===== src/rtl/blink_pkg.sv =====
// Types and default constants shared by the blink generator and the blink period monitor.
package blink_pkg;

  typedef enum logic [1:0] {
    IDLE,
    ACQ,
    LOCK
  } state_t;

  localparam int EXP_HALF_DEF = 11;
  localparam int CNT_W_DEF    = 8;

endpackage


===== src/rtl/blink_period_monitor_sync_edge_det.sv =====
// Two-flop synchronizer for an asynchronous input, followed by a history flop.
// Produces a one-cycle strobe on either polarity of transition.
module sync_edge_det (
  input  logic clk,
  input  logic rst,
  input  logic sig_in,
  output logic sig_edge
);

  logic sync1;
  logic sync2;
  logic prev;

  always_ff @(posedge clk or posedge rst) begin
    if (rst) begin
      sync1 <= 1'b0;
      sync2 <= 1'b0;
      prev  <= 1'b0;
    end else begin
      sync1 <= sig_in;
      sync2 <= sync1;
      prev  <= sync2;
    end
  end

  assign sig_edge = sync2 ^ prev;

endmodule


===== src/rtl/blink_period_monitor.sv =====
// Measures edge-to-edge intervals of an asynchronous blink input and locks once
// LOCK_N consecutive intervals land within TOL of EXP_HALF.
module blink_period_monitor
  import blink_pkg::*;
#(
  parameter int CNT_W    = CNT_W_DEF,
  parameter int EXP_HALF = EXP_HALF_DEF,
  parameter int TOL      = 1,
  parameter int LOCK_N   = 4,
  parameter int TIMEOUT  = 64
) (
  input  logic             clk,
  input  logic             rst,
  input  logic             sig_in,
  input  logic             clr_lost,
  output logic [CNT_W-1:0] half_period,
  output logic             period_valid,
  output logic             locked,
  output logic             lost,
  output logic             timeout
);

  localparam int MC_W = $clog2(LOCK_N + 1);
  localparam logic [CNT_W-1:0]        IVL_MAX   = '1;
  localparam logic [CNT_W-1:0]        TO_LAST   = CNT_W'(TIMEOUT - 1);
  localparam logic [CNT_W-1:0]        EXP_CMP   = CNT_W'(EXP_HALF);
  localparam logic signed [CNT_W:0]   TOL_S     = (CNT_W + 1)'(TOL);
  localparam logic [MC_W-1:0]         LOCK_LAST = MC_W'(LOCK_N - 1);

  function automatic logic [CNT_W-1:0] sat_inc(input logic [CNT_W-1:0] v);
    return (v == IVL_MAX) ? v : v + 1'b1;
  endfunction

  // One extra bit keeps the difference exact for any measurement, saturated or not.
  function automatic logic in_tol(input logic [CNT_W-1:0] m);
    logic signed [CNT_W:0] d;
    d = $signed({1'b0, m}) - $signed({1'b0, EXP_CMP});
    if (d[CNT_W]) d = -d;
    return d <= TOL_S;
  endfunction

  state_t           state;
  logic [CNT_W-1:0] ivl;
  logic [CNT_W-1:0] meas;
  logic [MC_W-1:0]  match_cnt;
  logic             sig_edge;
  logic             match;
  logic             to_hit;

  sync_edge_det u_sync (
    .clk      (clk),
    .rst      (rst),
    .sig_in   (sig_in),
    .sig_edge (sig_edge)
  );

  assign meas   = sat_inc(ivl);
  assign match  = in_tol(meas);
  assign to_hit = (state != IDLE) && !sig_edge && (ivl == TO_LAST);

  always_ff @(posedge clk or posedge rst) begin
    if (rst) begin
      state        <= IDLE;
      ivl          <= '0;
      match_cnt    <= '0;
      half_period  <= '0;
      period_valid <= 1'b0;
      locked       <= 1'b0;
      lost         <= 1'b0;
      timeout      <= 1'b0;
    end else begin
      period_valid <= 1'b0;
      timeout      <= 1'b0;
      ivl          <= sig_edge ? '0 : sat_inc(ivl);
      // Any lost-set below overrides this clear in the same cycle.
      if (clr_lost) lost <= 1'b0;
      case (state)
        IDLE: begin
          if (sig_edge) state <= ACQ;
        end
        ACQ: begin
          if (sig_edge) begin
            half_period  <= meas;
            period_valid <= 1'b1;
            if (match) begin
              match_cnt <= match_cnt + 1'b1;
              if (match_cnt == LOCK_LAST) begin
                state  <= LOCK;
                locked <= 1'b1;
              end
            end else begin
              match_cnt <= '0;
            end
          end else if (to_hit) begin
            timeout   <= 1'b1;
            state     <= IDLE;
            match_cnt <= '0;
          end
        end
        LOCK: begin
          if (sig_edge) begin
            half_period  <= meas;
            period_valid <= 1'b1;
            if (!match) begin
              state     <= ACQ;
              locked    <= 1'b0;
              lost      <= 1'b1;
              match_cnt <= '0;
            end
          end else if (to_hit) begin
            timeout   <= 1'b1;
            state     <= IDLE;
            match_cnt <= '0;
            locked    <= 1'b0;
            lost      <= 1'b1;
          end
        end
        default: state <= IDLE;
      endcase
    end
  end

endmodule

===== config.mk =====
export PLATFORM = asap7
export DESIGN_NAME = blink_period_monitor
export DESIGN_NICKNAME = d
export VERILOG_FILES = /design/src/rtl/blink_pkg.sv /design/src/rtl/blink_period_monitor_sync_edge_det.sv /design/src/rtl/blink_period_monitor.sv
export SDC_FILE = /design/constraint.sdc
export NUM_CORES = 1
export LEC_CHECK = 0
export ABC_CLOCK_PERIOD_IN_PS = 740
export BUFFER_PORTS_ARGS = -buffer_cell BUFx2_ASAP7_75t_R
export CAP_MARGIN = 10
export CORE_MARGIN = 1
export CORE_UTILIZATION = 57
export CORNER = WC
export DETAILED_ROUTE_END_ITERATION = 16
export PLACE_DENSITY = 0.88
export SLEW_MARGIN = 20
export SYNTH_ARGS = -nofsm -noshare
export SYNTH_HDL_FRONTEND = slang
export SYNTH_SLANG_ARGS = --single-unit

===== constraint.sdc =====
# times in ps, capacitances in fF
create_clock -name clk -period 740 [get_ports clk]
set_clock_uncertainty 15 [all_clocks]
set_input_delay 37 -clock clk [delete_from_list [all_inputs] [get_ports clk]]
set_output_delay 37 -clock clk [all_outputs]
set_load 5 [all_outputs]

==> results_dict.tcl, run 1 <==
set metrics [dict create \
    syn-instance-count 139 \
    ir_worst_vdd_v 0.00108 \
    arrival_ps 548 \
    grt_first_pass_wirelength_microns 557 \
    yosysSeqAreaShare_pct 52.0 \
    min_period_ps 515 \
    htreeDepth 1 \
    insertion_delay_ps 74 \
    start_util_pct 60.6 \
    max_slew_margin_pct 42.7 \
    grt_pass1_vias 1303 \
    fin_util_pct 72.3 \
    synthFlopType "DFFASRHQNx1" \
    fill_cells 179 \
    via_per_inst 5.87 \
    yosysWarnings 1 \
    nets 194 \
    layout-drive-gt1-share_pct 32.4 \
    slowest_delay_ps 131 \
    max_freq_ghz 1.94 \
    post_cts.repair.setup_buffers 0 \
    crit_fanout 8 \
    ys_ff_latch 28 \
    fp.dieH_microns 7.98 \
    p_leak_nw 234 \
    cp-end-kind "flip-flop" \
    holdBufCountCts 6 \
    antenna_left 0 \
    netlist_area_sq_um 20.4 \
    drtIter0Drc 48 \
    drc 0 \
    cts_root_buf "BUFx2" \
    cts_buffer_depth 2 \
    die_w_microns 7.98 \
    hold-worst-slack_ps 4.39 \
    drt-total-wl_microns 324 \
    tns_ps 0 \
    port_buffers 15 \
    gp_congestion 0.490 \
    power.density_nw_per_um2 3320 \
    status "completed" \
    hold_viol 0 \
    wl_per_cell_microns 1.41 \
    p_total_mw 0.0808 \
    final_max_slew_viol_count 0 \
    core_area_sq_um 33.7 \
    diodes 0 \
    layout_common_cells "DFFASRHQNx1 (28), TIEHIx1 (28), INVx1 (26)" \
    path_class "flip-flop to flip-flop" \
    cts_tree "built" \
    setup_viol 0 \
    cts.sinks 28 \
    worstSetupStartpointType "flip-flop" \
    rows 21 \
    syn_avg_cell_area_sq_um 0.147 \
    design_area_sq_um 24.3 \
    cts_made_buffers 3 \
    yosysTopAreaCell "DFFASRHQNx1" \
    path_clk_slew_ps 66 \
    synth_top_area_share_pct 52.0 \
    critPathRequiredTime_ps 773 \
    ctsResizeCount 0 \
    crit_chain "OR4x1 -> OR5x1 -> AND2x4 -> OR3x1 -> OAI21x1 -> BUFx2" \
    dp_hpwl_microns 249 \
    drtPass1Iterations 3 \
    fp.dieArea_sq_um 63.7 \
    grt-ovfl-total 0 \
    hp-class "input port to async pin" \
    grt_setup_unrepaired "no" \
    worst_slew_pin_slew_ps 183 \
    fin_crit_sh_pct 69.6 \
    grt.total_usage_pct 6.68 \
    io_pins 16 \
    ys_async_sr_fraction_pct 100 \
    syn_to_final_growth_pct 19.3 \
    critPathSlowestCell "DFFASRHQNx1" \
    via_count 1350 \
    ys_top_cells_by_area "DFFASRHQNx1 (52%), AND2x2 (6.4%), INVx1 (5.6%)" \
    drv_cap 0 \
    grt_max_degree 29 \
    place_area_sq_um 23.7 \
    ys_types 29 \
]
==> cell families (layout without fill, tap and decap cells) <==
kind of cell | after synthesis | count (layout) | share of synthesized area, %
flip-flops | 28 | 28 | 52.0
AO/OA/AOI/OAI | 26 | 26 | 14.2
XOR/XNOR | 4 | 4 | 3.14
AND/OR/NAND/NOR | 50 | 50 | 23.1
buffers and inverters | 30 | 52 | 7.29
other | 1 | 28 | 0.214
==> state kept, by name, indices dropped and copies added, names as in the netlist <==
| signal | cells |
|---|---|
| locked | 1 |
| u_sync.sync1 | 1 |
| timeout | 1 |
| ivl | 8 |
| state | 2 |
| match_cnt | 3 |
| period_valid | 1 |
| half_period | 8 |
| u_sync.sync2 | 1 |
| lost | 1 |
| u_sync.prev | 1 |
==> metrics by stage <==
step,setup WS (ps),cells
after floorplan,266,166
after global placement,256,221
after detailed placement,250,221
after CTS,228,230
after global routing,215,230
final,225,230
==> Yosys cell counts, drive strengths merged (3+ instances only) <==
master      n
AO21        8
AOI21       4
OR2         6
OAI21       3
DFFASRHQN  28
AND3       10
AND2       16
NOR2        4
OA21        5
XNOR2       3
NAND2       4
INV        27
OR3         4
BUF         3
==> power by group <==
part,switching [mW],internal [mW]
Combinational,0.0195,0.0128
Sequential,0.00355,0.0321
Clock,0.00932,0.00330
==> metal layers <==
layer,wire length (microns),track usage [%],vias up
M4,28,1.58,8
M1,-,-,517
M7,0,0,-
M6,0,0,0
M3,173,14.7,78
M2,113,13.9,747
M5,9,2.32,0
==> cell type report <==
class	count	area, sq um	share of cell area [%]
sequential	28	10.6	43.6
multi-input combinational	80	8.27	34.0
timing repair buffer	22	1.60	6.59
tap	42	1.22	5.03
tie	28	1.22	5.03
inverter	27	1.20	4.91
clock buffer	3	0.219	0.898
==> worst max-delay path, delay by kind of cell (launching register included) <==
kind | cells | cell delay [ps]
AND/OR/NAND/NOR | 4 | 296
flip-flops | 1 | 131
buffers and inverters | 1 | 30
AO/OA/AOI/OAI | 1 | 15
==> path summary, 6_finish.rpt <==
path | startpoint | end | slack [ps] | cells past startpoint
setup / recovery | ivl[1]$_DFF_PP0_ | lost$_DFF_PP0_ | 225 | 6
hold / removal | rst | u_sync.sync1$_DFF_PP0_ | 4 | 3
max in group asynchronous | rst | locked$_DFFE_PP0P_ | 657 | 3
min in group clk | sig_in | u_sync.sync1$_DFF_PP0_ | 16 | 4
setup reg to reg | ivl[1]$_DFF_PP0_ | lost$_DFF_PP0_ | 225 | 6
hold reg to reg | u_sync.sync1$_DFF_PP0_ | u_sync.sync2$_DFF_PP0_ | 53 | 1
Note: power is estimated with default switching activity, not from simulation.
==> run 2, diff against run 1 <==
--- a/config.mk
+++ b/config.mk
@@ -5,14 +5,14 @@
 export SDC_FILE = /design/constraint.sdc
 export NUM_CORES = 1
 export LEC_CHECK = 0
-export ABC_CLOCK_PERIOD_IN_PS = 740
+export ABC_CLOCK_PERIOD_IN_PS = 430
 export BUFFER_PORTS_ARGS = -buffer_cell BUFx2_ASAP7_75t_R
 export CAP_MARGIN = 10
 export CORE_MARGIN = 1
-export CORE_UTILIZATION = 57
+export CORE_UTILIZATION = 52
 export CORNER = WC
 export DETAILED_ROUTE_END_ITERATION = 16
-export PLACE_DENSITY = 0.88
+export PLACE_DENSITY = 0.85
 export SLEW_MARGIN = 20
 export SYNTH_ARGS = -nofsm -noshare
 export SYNTH_HDL_FRONTEND = slang
==> constraint.sdc (replaced) <==
# times in ps, capacitances in fF
create_clock -name clk -period 430 [get_ports clk]
set_clock_uncertainty 15 [all_clocks]
set_input_delay 21.5 -clock clk [delete_from_list [all_inputs] [get_ports clk]]
set_output_delay 21.5 -clock clk [all_outputs]
set_load 5 [all_outputs]
==> run 2 against run 1 <==
The flow now finishes with violations (negative setup slack). Sequential power is 71% higher. Clock power is 94% higher. Non-clock buffer count is 19 higher. Worst setup slack worse by 230 ps. Cell area is 6.3% higher. Power is 79% higher. Count of clock-buffer cells in the layout stayed put. Global-route usage is 0.25 points lower. Combinational power is 82% higher.
==> results_dict.tcl, run 2 (synthesis gave the netlist of run 1 again) <==
set metrics [dict create \
    status "complete, but fails checks" \
    violations "negative setup slack" \
    core_area_sq_um 36.9 \
    slowest_delay_ps 127 \
    wl_per_cell_microns 1.36 \
    worstSetupStartpointType "flip-flop" \
    fill_cells 173 \
    grt.total_usage_pct 6.43 \
    htreeDepth 1 \
    grt_setup_unrepaired "yes" \
    layout_common_cells "BUFx2 (43), DFFASRHQNx1 (28), TIEHIx1 (28)" \
    place_area_sq_um 24.5 \
    layout-drive-gt1-share_pct 38.9 \
    syn_to_final_growth_pct 26.8 \
    start_util_pct 55.3 \
    gp_congestion 0.489 \
    fin_ws_ps -1.97 \
    tns_ps -3.04 \
    cts_root_buf "BUFx2" \
    drc 0 \
    cts_made_buffers 3 \
    grt-ovfl-total 0 \
    via_per_inst 5.69 \
    fp.dieArea_sq_um 68.3 \
    io_pins 16 \
    cts_buffer_depth 2 \
    top_regs "half_period x8, ivl x8, match_cnt x3" \
    grt_max_degree 29 \
    ir_worst_vdd_v 0.00196 \
    max_slew_margin_pct 43.2 \
    drv_cap 0 \
    antenna_left 0 \
    arrival_ps 502 \
    p_leak_nw 260 \
    max_freq_ghz 2.31 \
    fp.dieH_microns 8.27 \
    cp-end-kind "flip-flop" \
    die_w_microns 8.27 \
    critPathRequiredTime_ps 500 \
    dp_hpwl_microns 257 \
    cts_tree "built" \
    fin_crit_sh_pct 100 \
    design_area_sq_um 25.9 \
    port_buffers 15 \
    path_class "flip-flop to flip-flop" \
    critPathSlowestCell "DFFASRHQNx1" \
    crit_chain "OR4x1 -> OR5x1 -> AND2x4 -> OR3x1 -> AO221x2" \
    via_count 1435 \
    worst_slew_pin_slew_ps 182 \
    drtIter0Drc 48 \
    grt_first_pass_wirelength_microns 562 \
    drtPass1Iterations 4 \
    hold_viol 0 \
    setup_viol 2 \
    grt_pass1_vias 1299 \
    path_clk_slew_ps 72 \
    rows 22 \
    layout.cells.most_common "BUFx2" \
    insertion_delay_ps 77 \
    drt-total-wl_microns 343 \
    final_max_slew_viol_count 0 \
    diodes 0 \
    hp-class "input port to async pin" \
    nets 213 \
    cts.sinks 28 \
    min_period_ps 432 \
    crit_fanout 4 \
    power.density_nw_per_um2 5580 \
]
==> run 2: cell count changes in the layout (fill, tap and decap cells not counted), sizes merged <==
cell and change:
BUF +19, INV +1
==> run 2: per-stage QoR <==
step	utilization [%]	total power, mW	setup WS (ps)	cells	hold slack (ps)
after CTS	69.4	0.145	4.18	248	10.0
after global placement	66.4	0.119	9.38	233	13.5
after global routing	70.2	0.150	-2.44	252	11.5
after floorplan	-	0.108	-28.2	166	-12.4
after detailed placement	66.4	0.120	1.17	233	13.4
final	70.2	0.145	-1.97	252	9.21
==> run 2: what timing repair did <==
action                                 CTS  global route
resized for setup                        1             0
setup buffers                            2             4
setup endpoints to repair                4             4
hold buffers                             9             0
pin swaps                                1             3
endpoints found under the hold margin   30             0
==> run 2: path summary, 6_finish.rpt <==
path                                        start                         end  slack (ps)  depth (start not counted)
max                              ivl[0]$_DFF_PP0_    match_cnt[1]$_DFFE_PP0P_          -2                          5
min                                           rst  half_period[2]$_DFFE_PP0P_           9                          4
max reg2reg                      ivl[0]$_DFF_PP0_    match_cnt[1]$_DFFE_PP0P_          -2                          5
min reg2reg                u_sync.sync1$_DFF_PP0_      u_sync.sync2$_DFF_PP0_          51                          1
max in group asynchronous                     rst            ivl[5]$_DFF_PP0_         341                          4
min in group clk                         clr_lost              lost$_DFF_PP0_          18                          6
==> run 2: final cells by class <==
| type | instances | area [sq um] | area share (%) |
|---|---|---|---|
| repair buffers | 41 | 3.00 | 11.6 |
| flip-flops and latches | 28 | 10.6 | 41.0 |
| multi-input cells | 80 | 8.27 | 31.9 |
| inverters | 27 | 1.20 | 4.62 |
| clock buffers | 3 | 0.219 | 0.845 |
| well taps | 44 | 1.28 | 4.96 |
| tie cells | 28 | 1.22 | 4.73 |
| clock inverters | 1 | 0.0729 | 0.282 |
==> run 2: power breakdown <==
part / internal (mW) / switching (mW)
registers: 0.0553 / 0.00573
logic: 0.0241 / 0.0347
clock network: 0.00656 / 0.0179
total: 0.0860 / 0.0583
==> run 2: critical path: cells and delay by family, from the launching register on <==
kind | cells | cell delay [ps]
AOI/OAI and AO/OA | 1 | 56
DFF | 1 | 127
and+or+nand+nor | 4 | 242
==> run 2: routing by layer <==
metal	GRT usage, %	routed length (microns)	vias to the layer above
M7	0	0	-
M6	0	0	0
M5	2.71	13	0
M4	1.72	29	13
M3	13.7	184	66
M2	13.2	116	800
M1	-	-	556
==> run 3, diff against run 2 <==
--- a/config.mk
+++ b/config.mk
@@ -8,11 +8,13 @@
 export ABC_CLOCK_PERIOD_IN_PS = 430
 export BUFFER_PORTS_ARGS = -buffer_cell BUFx2_ASAP7_75t_R
 export CAP_MARGIN = 10
+export CELL_PAD_IN_SITES_DETAIL_PLACEMENT = 0
+export CELL_PAD_IN_SITES_GLOBAL_PLACEMENT = 1
 export CORE_MARGIN = 1
-export CORE_UTILIZATION = 52
+export CORE_UTILIZATION = 43
 export CORNER = WC
 export DETAILED_ROUTE_END_ITERATION = 16
-export PLACE_DENSITY = 0.85
+export PLACE_DENSITY = 0.86
 export SLEW_MARGIN = 20
 export SYNTH_ARGS = -nofsm -noshare
 export SYNTH_HDL_FRONTEND = slang
==> run 3 against run 2 <==
The run still ends with negative setup slack unresolved. Worst hold slack improved by 3.2 ps. Critical endpoint unchanged. Largest cell class unchanged. Count of clock-buffer cells in the layout up 1. Sequential cell count is the same. Non-clock buffer count fell by 1. Worst setup slack worse by 3.3 ps. Sequential power is 2% lower. Cell area grew 1.6%. Register-to-register slack got worse by 3 ps. Sequential share of layout area down 0.64 points. Global-route usage decreased by 0.50 points. Cell count up 2.0%. Clock power is 18% higher. Largest power group is now combinational cells.
==> results_dict.tcl, run 3 (synthesis gave the netlist of run 1 again) <==
set metrics [dict create \
    drtPass1Iterations 2 \
    max_freq_ghz 2.30 \
    cts.sinks 28 \
    io_pins 16 \
    port_buffers 15 \
    critPathRequiredTime_ps 466 \
    hp-class "input port to async pin" \
    layout_common_cells "BUFx2 (41), DFFASRHQNx1 (28), TIEHIx1 (28)" \
    cts_made_buffers 3 \
    grt.total_usage_pct 5.94 \
    worst_slew_pin_slew_ps 179 \
    m3_usage_pct 13.6 \
    grtUsagem2_pct 11.8 \
    layout.cells.most_common "BUFx2" \
    max_slew_margin_pct 44.1 \
    grt-ovfl-total 0 \
    drc 0 \
    die_w_microns 8.89 \
    rr_worst_depth 6 \
    top_regs "half_period x8, ivl x8, match_cnt x3" \
    cts_root_buf "BUFx2" \
    via_count 1397 \
    wl_per_cell_microns 1.36 \
    drv_cap 0 \
    path_clk_slew_ps 71 \
    start_util_pct 44.1 \
    diodes 0 \
    grt_setup_unrepaired "yes" \
    min_period_ps 435 \
    grt_first_pass_wirelength_microns 598 \
    antenna_left 0 \
    violations "negative setup slack" \
    cts_buffer_depth 2 \
    dp_hpwl_microns 276 \
    nets 212 \
    gp_congestion 0.500 \
    grt_max_degree 16 \
    path_class "flip-flop to flip-flop" \
    drtIter0Drc 22 \
    final_max_slew_viol_count 0 \
    crit_start "ivl[0]$_DFF_PP0_" \
    setup_viol 1 \
    status "complete, but fails checks" \
    grt_pass1_vias 1402 \
    fin_ws_ps -5.27 \
    arrival_ps 472 \
    hold_viol 0 \
    rr_endpoint "match_cnt[1]$_DFFE_PP0P_" \
    p_leak_nw 262 \
    cts_tree "built" \
    ff2ff_setup_slack_ps -5 \
    fp.dieH_microns 8.89 \
    fin_util_pct 56.8 \
    hold-worst-slack_ps 12.4 \
    rows 25 \
    htreeDepth 1 \
    fin_crit_sh_pct 101 \
    layout-drive-gt1-share_pct 39.6 \
    grt_busiest_layer "M3" \
    grt_use_m4_pct 1.59 \
    syn_to_final_growth_pct 28.8 \
    core_area_sq_um 46.3 \
    drt-total-wl_microns 350 \
    ir_worst_vdd_v 0.00144 \
    crit_path_end "match_cnt[1]$_DFFE_PP0P_" \
    insertion_delay_ps 76 \
    crit_fanout 4 \
    fp.dieArea_sq_um 79.0 \
    r2r-start "ivl[0]$_DFF_PP0_" \
    place_ws_ps -2.17 \
    power.density_nw_per_um2 5730 \
    cp-end-kind "flip-flop" \
    via_per_inst 5.44 \
    worstSetupStartpointType "flip-flop" \
]
run 3: changes by cell type in the layout (fill, tap and decap cells not counted):
cell    previous run  this run
BUFx2             43        41
AND3x1            10         9
AND3x2             0         1
AND5x1             1         0
AND5x2             0         1
BUFx3              1         2
BUFx8              0         1
INVx3              1         0
run 3: cell type report:
cell class	count	area [sq um]
clock buffer	4	0.394
fill	247	20.0
inverter	27	1.20
multi-input combinational	80	8.46
sequential	28	10.6
tap	50	1.46
tie	28	1.22
timing repair buffer	40	2.95
run 3: worst min path at each step:
stage	startpoint	end	slack (ps)	cells after the start
detailed placement	sig_in	u_sync.sync1$_DFF_PP0_	13	1
CTS	rst	u_sync.sync1$_DFF_PP0_	15	4
finish	rst	half_period[2]$_DFFE_PP0P_	12	4
global placement	sig_in	u_sync.sync1$_DFF_PP0_	14	1
global route	clr_lost	lost$_DFF_PP0_	16	6
floorplan	sig_in	u_sync.sync1$_DFF_PP0_	-12	0
run 3: routing by layer:
metal	part of all wire [%]	up-vias	wire (microns)
M7	0	-	0
M6	0	0	0
M5	2.0	0	7
M4	6.9	9	24
M3	55	50	194
M2	35	784	124
M1	-	554	-
run 3: power by group:
group / switching, mW / internal (mW) / leakage, nW
clock: 0.0172 / 0.0118 / 6.13
combinational: 0.0365 / 0.0252 / 197
sequential: 0.00449 / 0.0553 / 59.0
run 3: through the flow:
stage | total power [mW] | TNS [ps] | instance area, sq um | instances
2_1_floorplan | 0.108 | -113 | 21.6 | 166
3_3_place_gp | 0.120 | 0 | 24.8 | 241
3_5_place_dp | 0.122 | -2.17 | 24.8 | 241
4_1_cts | 0.151 | -1.58 | 26.1 | 255
5_1_grt | 0.156 | -24.2 | 26.3 | 257
6_report | 0.151 | -5.27 | 26.3 | 257
run 3: what timing repair did:
action,CTS,global route
endpoints found under the hold margin,15,0
pin swaps,0,1
hold buffers,10,0
setup buffers,0,2
setup endpoints to repair,2,8
resized for setup,2,1
cloned,0,0
run 3: worst max-delay path, cell delays in order, from the launching register on:
cell	delay (ps)
DFFASRHQNx1	108
BUFx2	43
NAND2x1	33
AND5x2	71
AND3x2	51
OR3x1	37
AO221x2	51
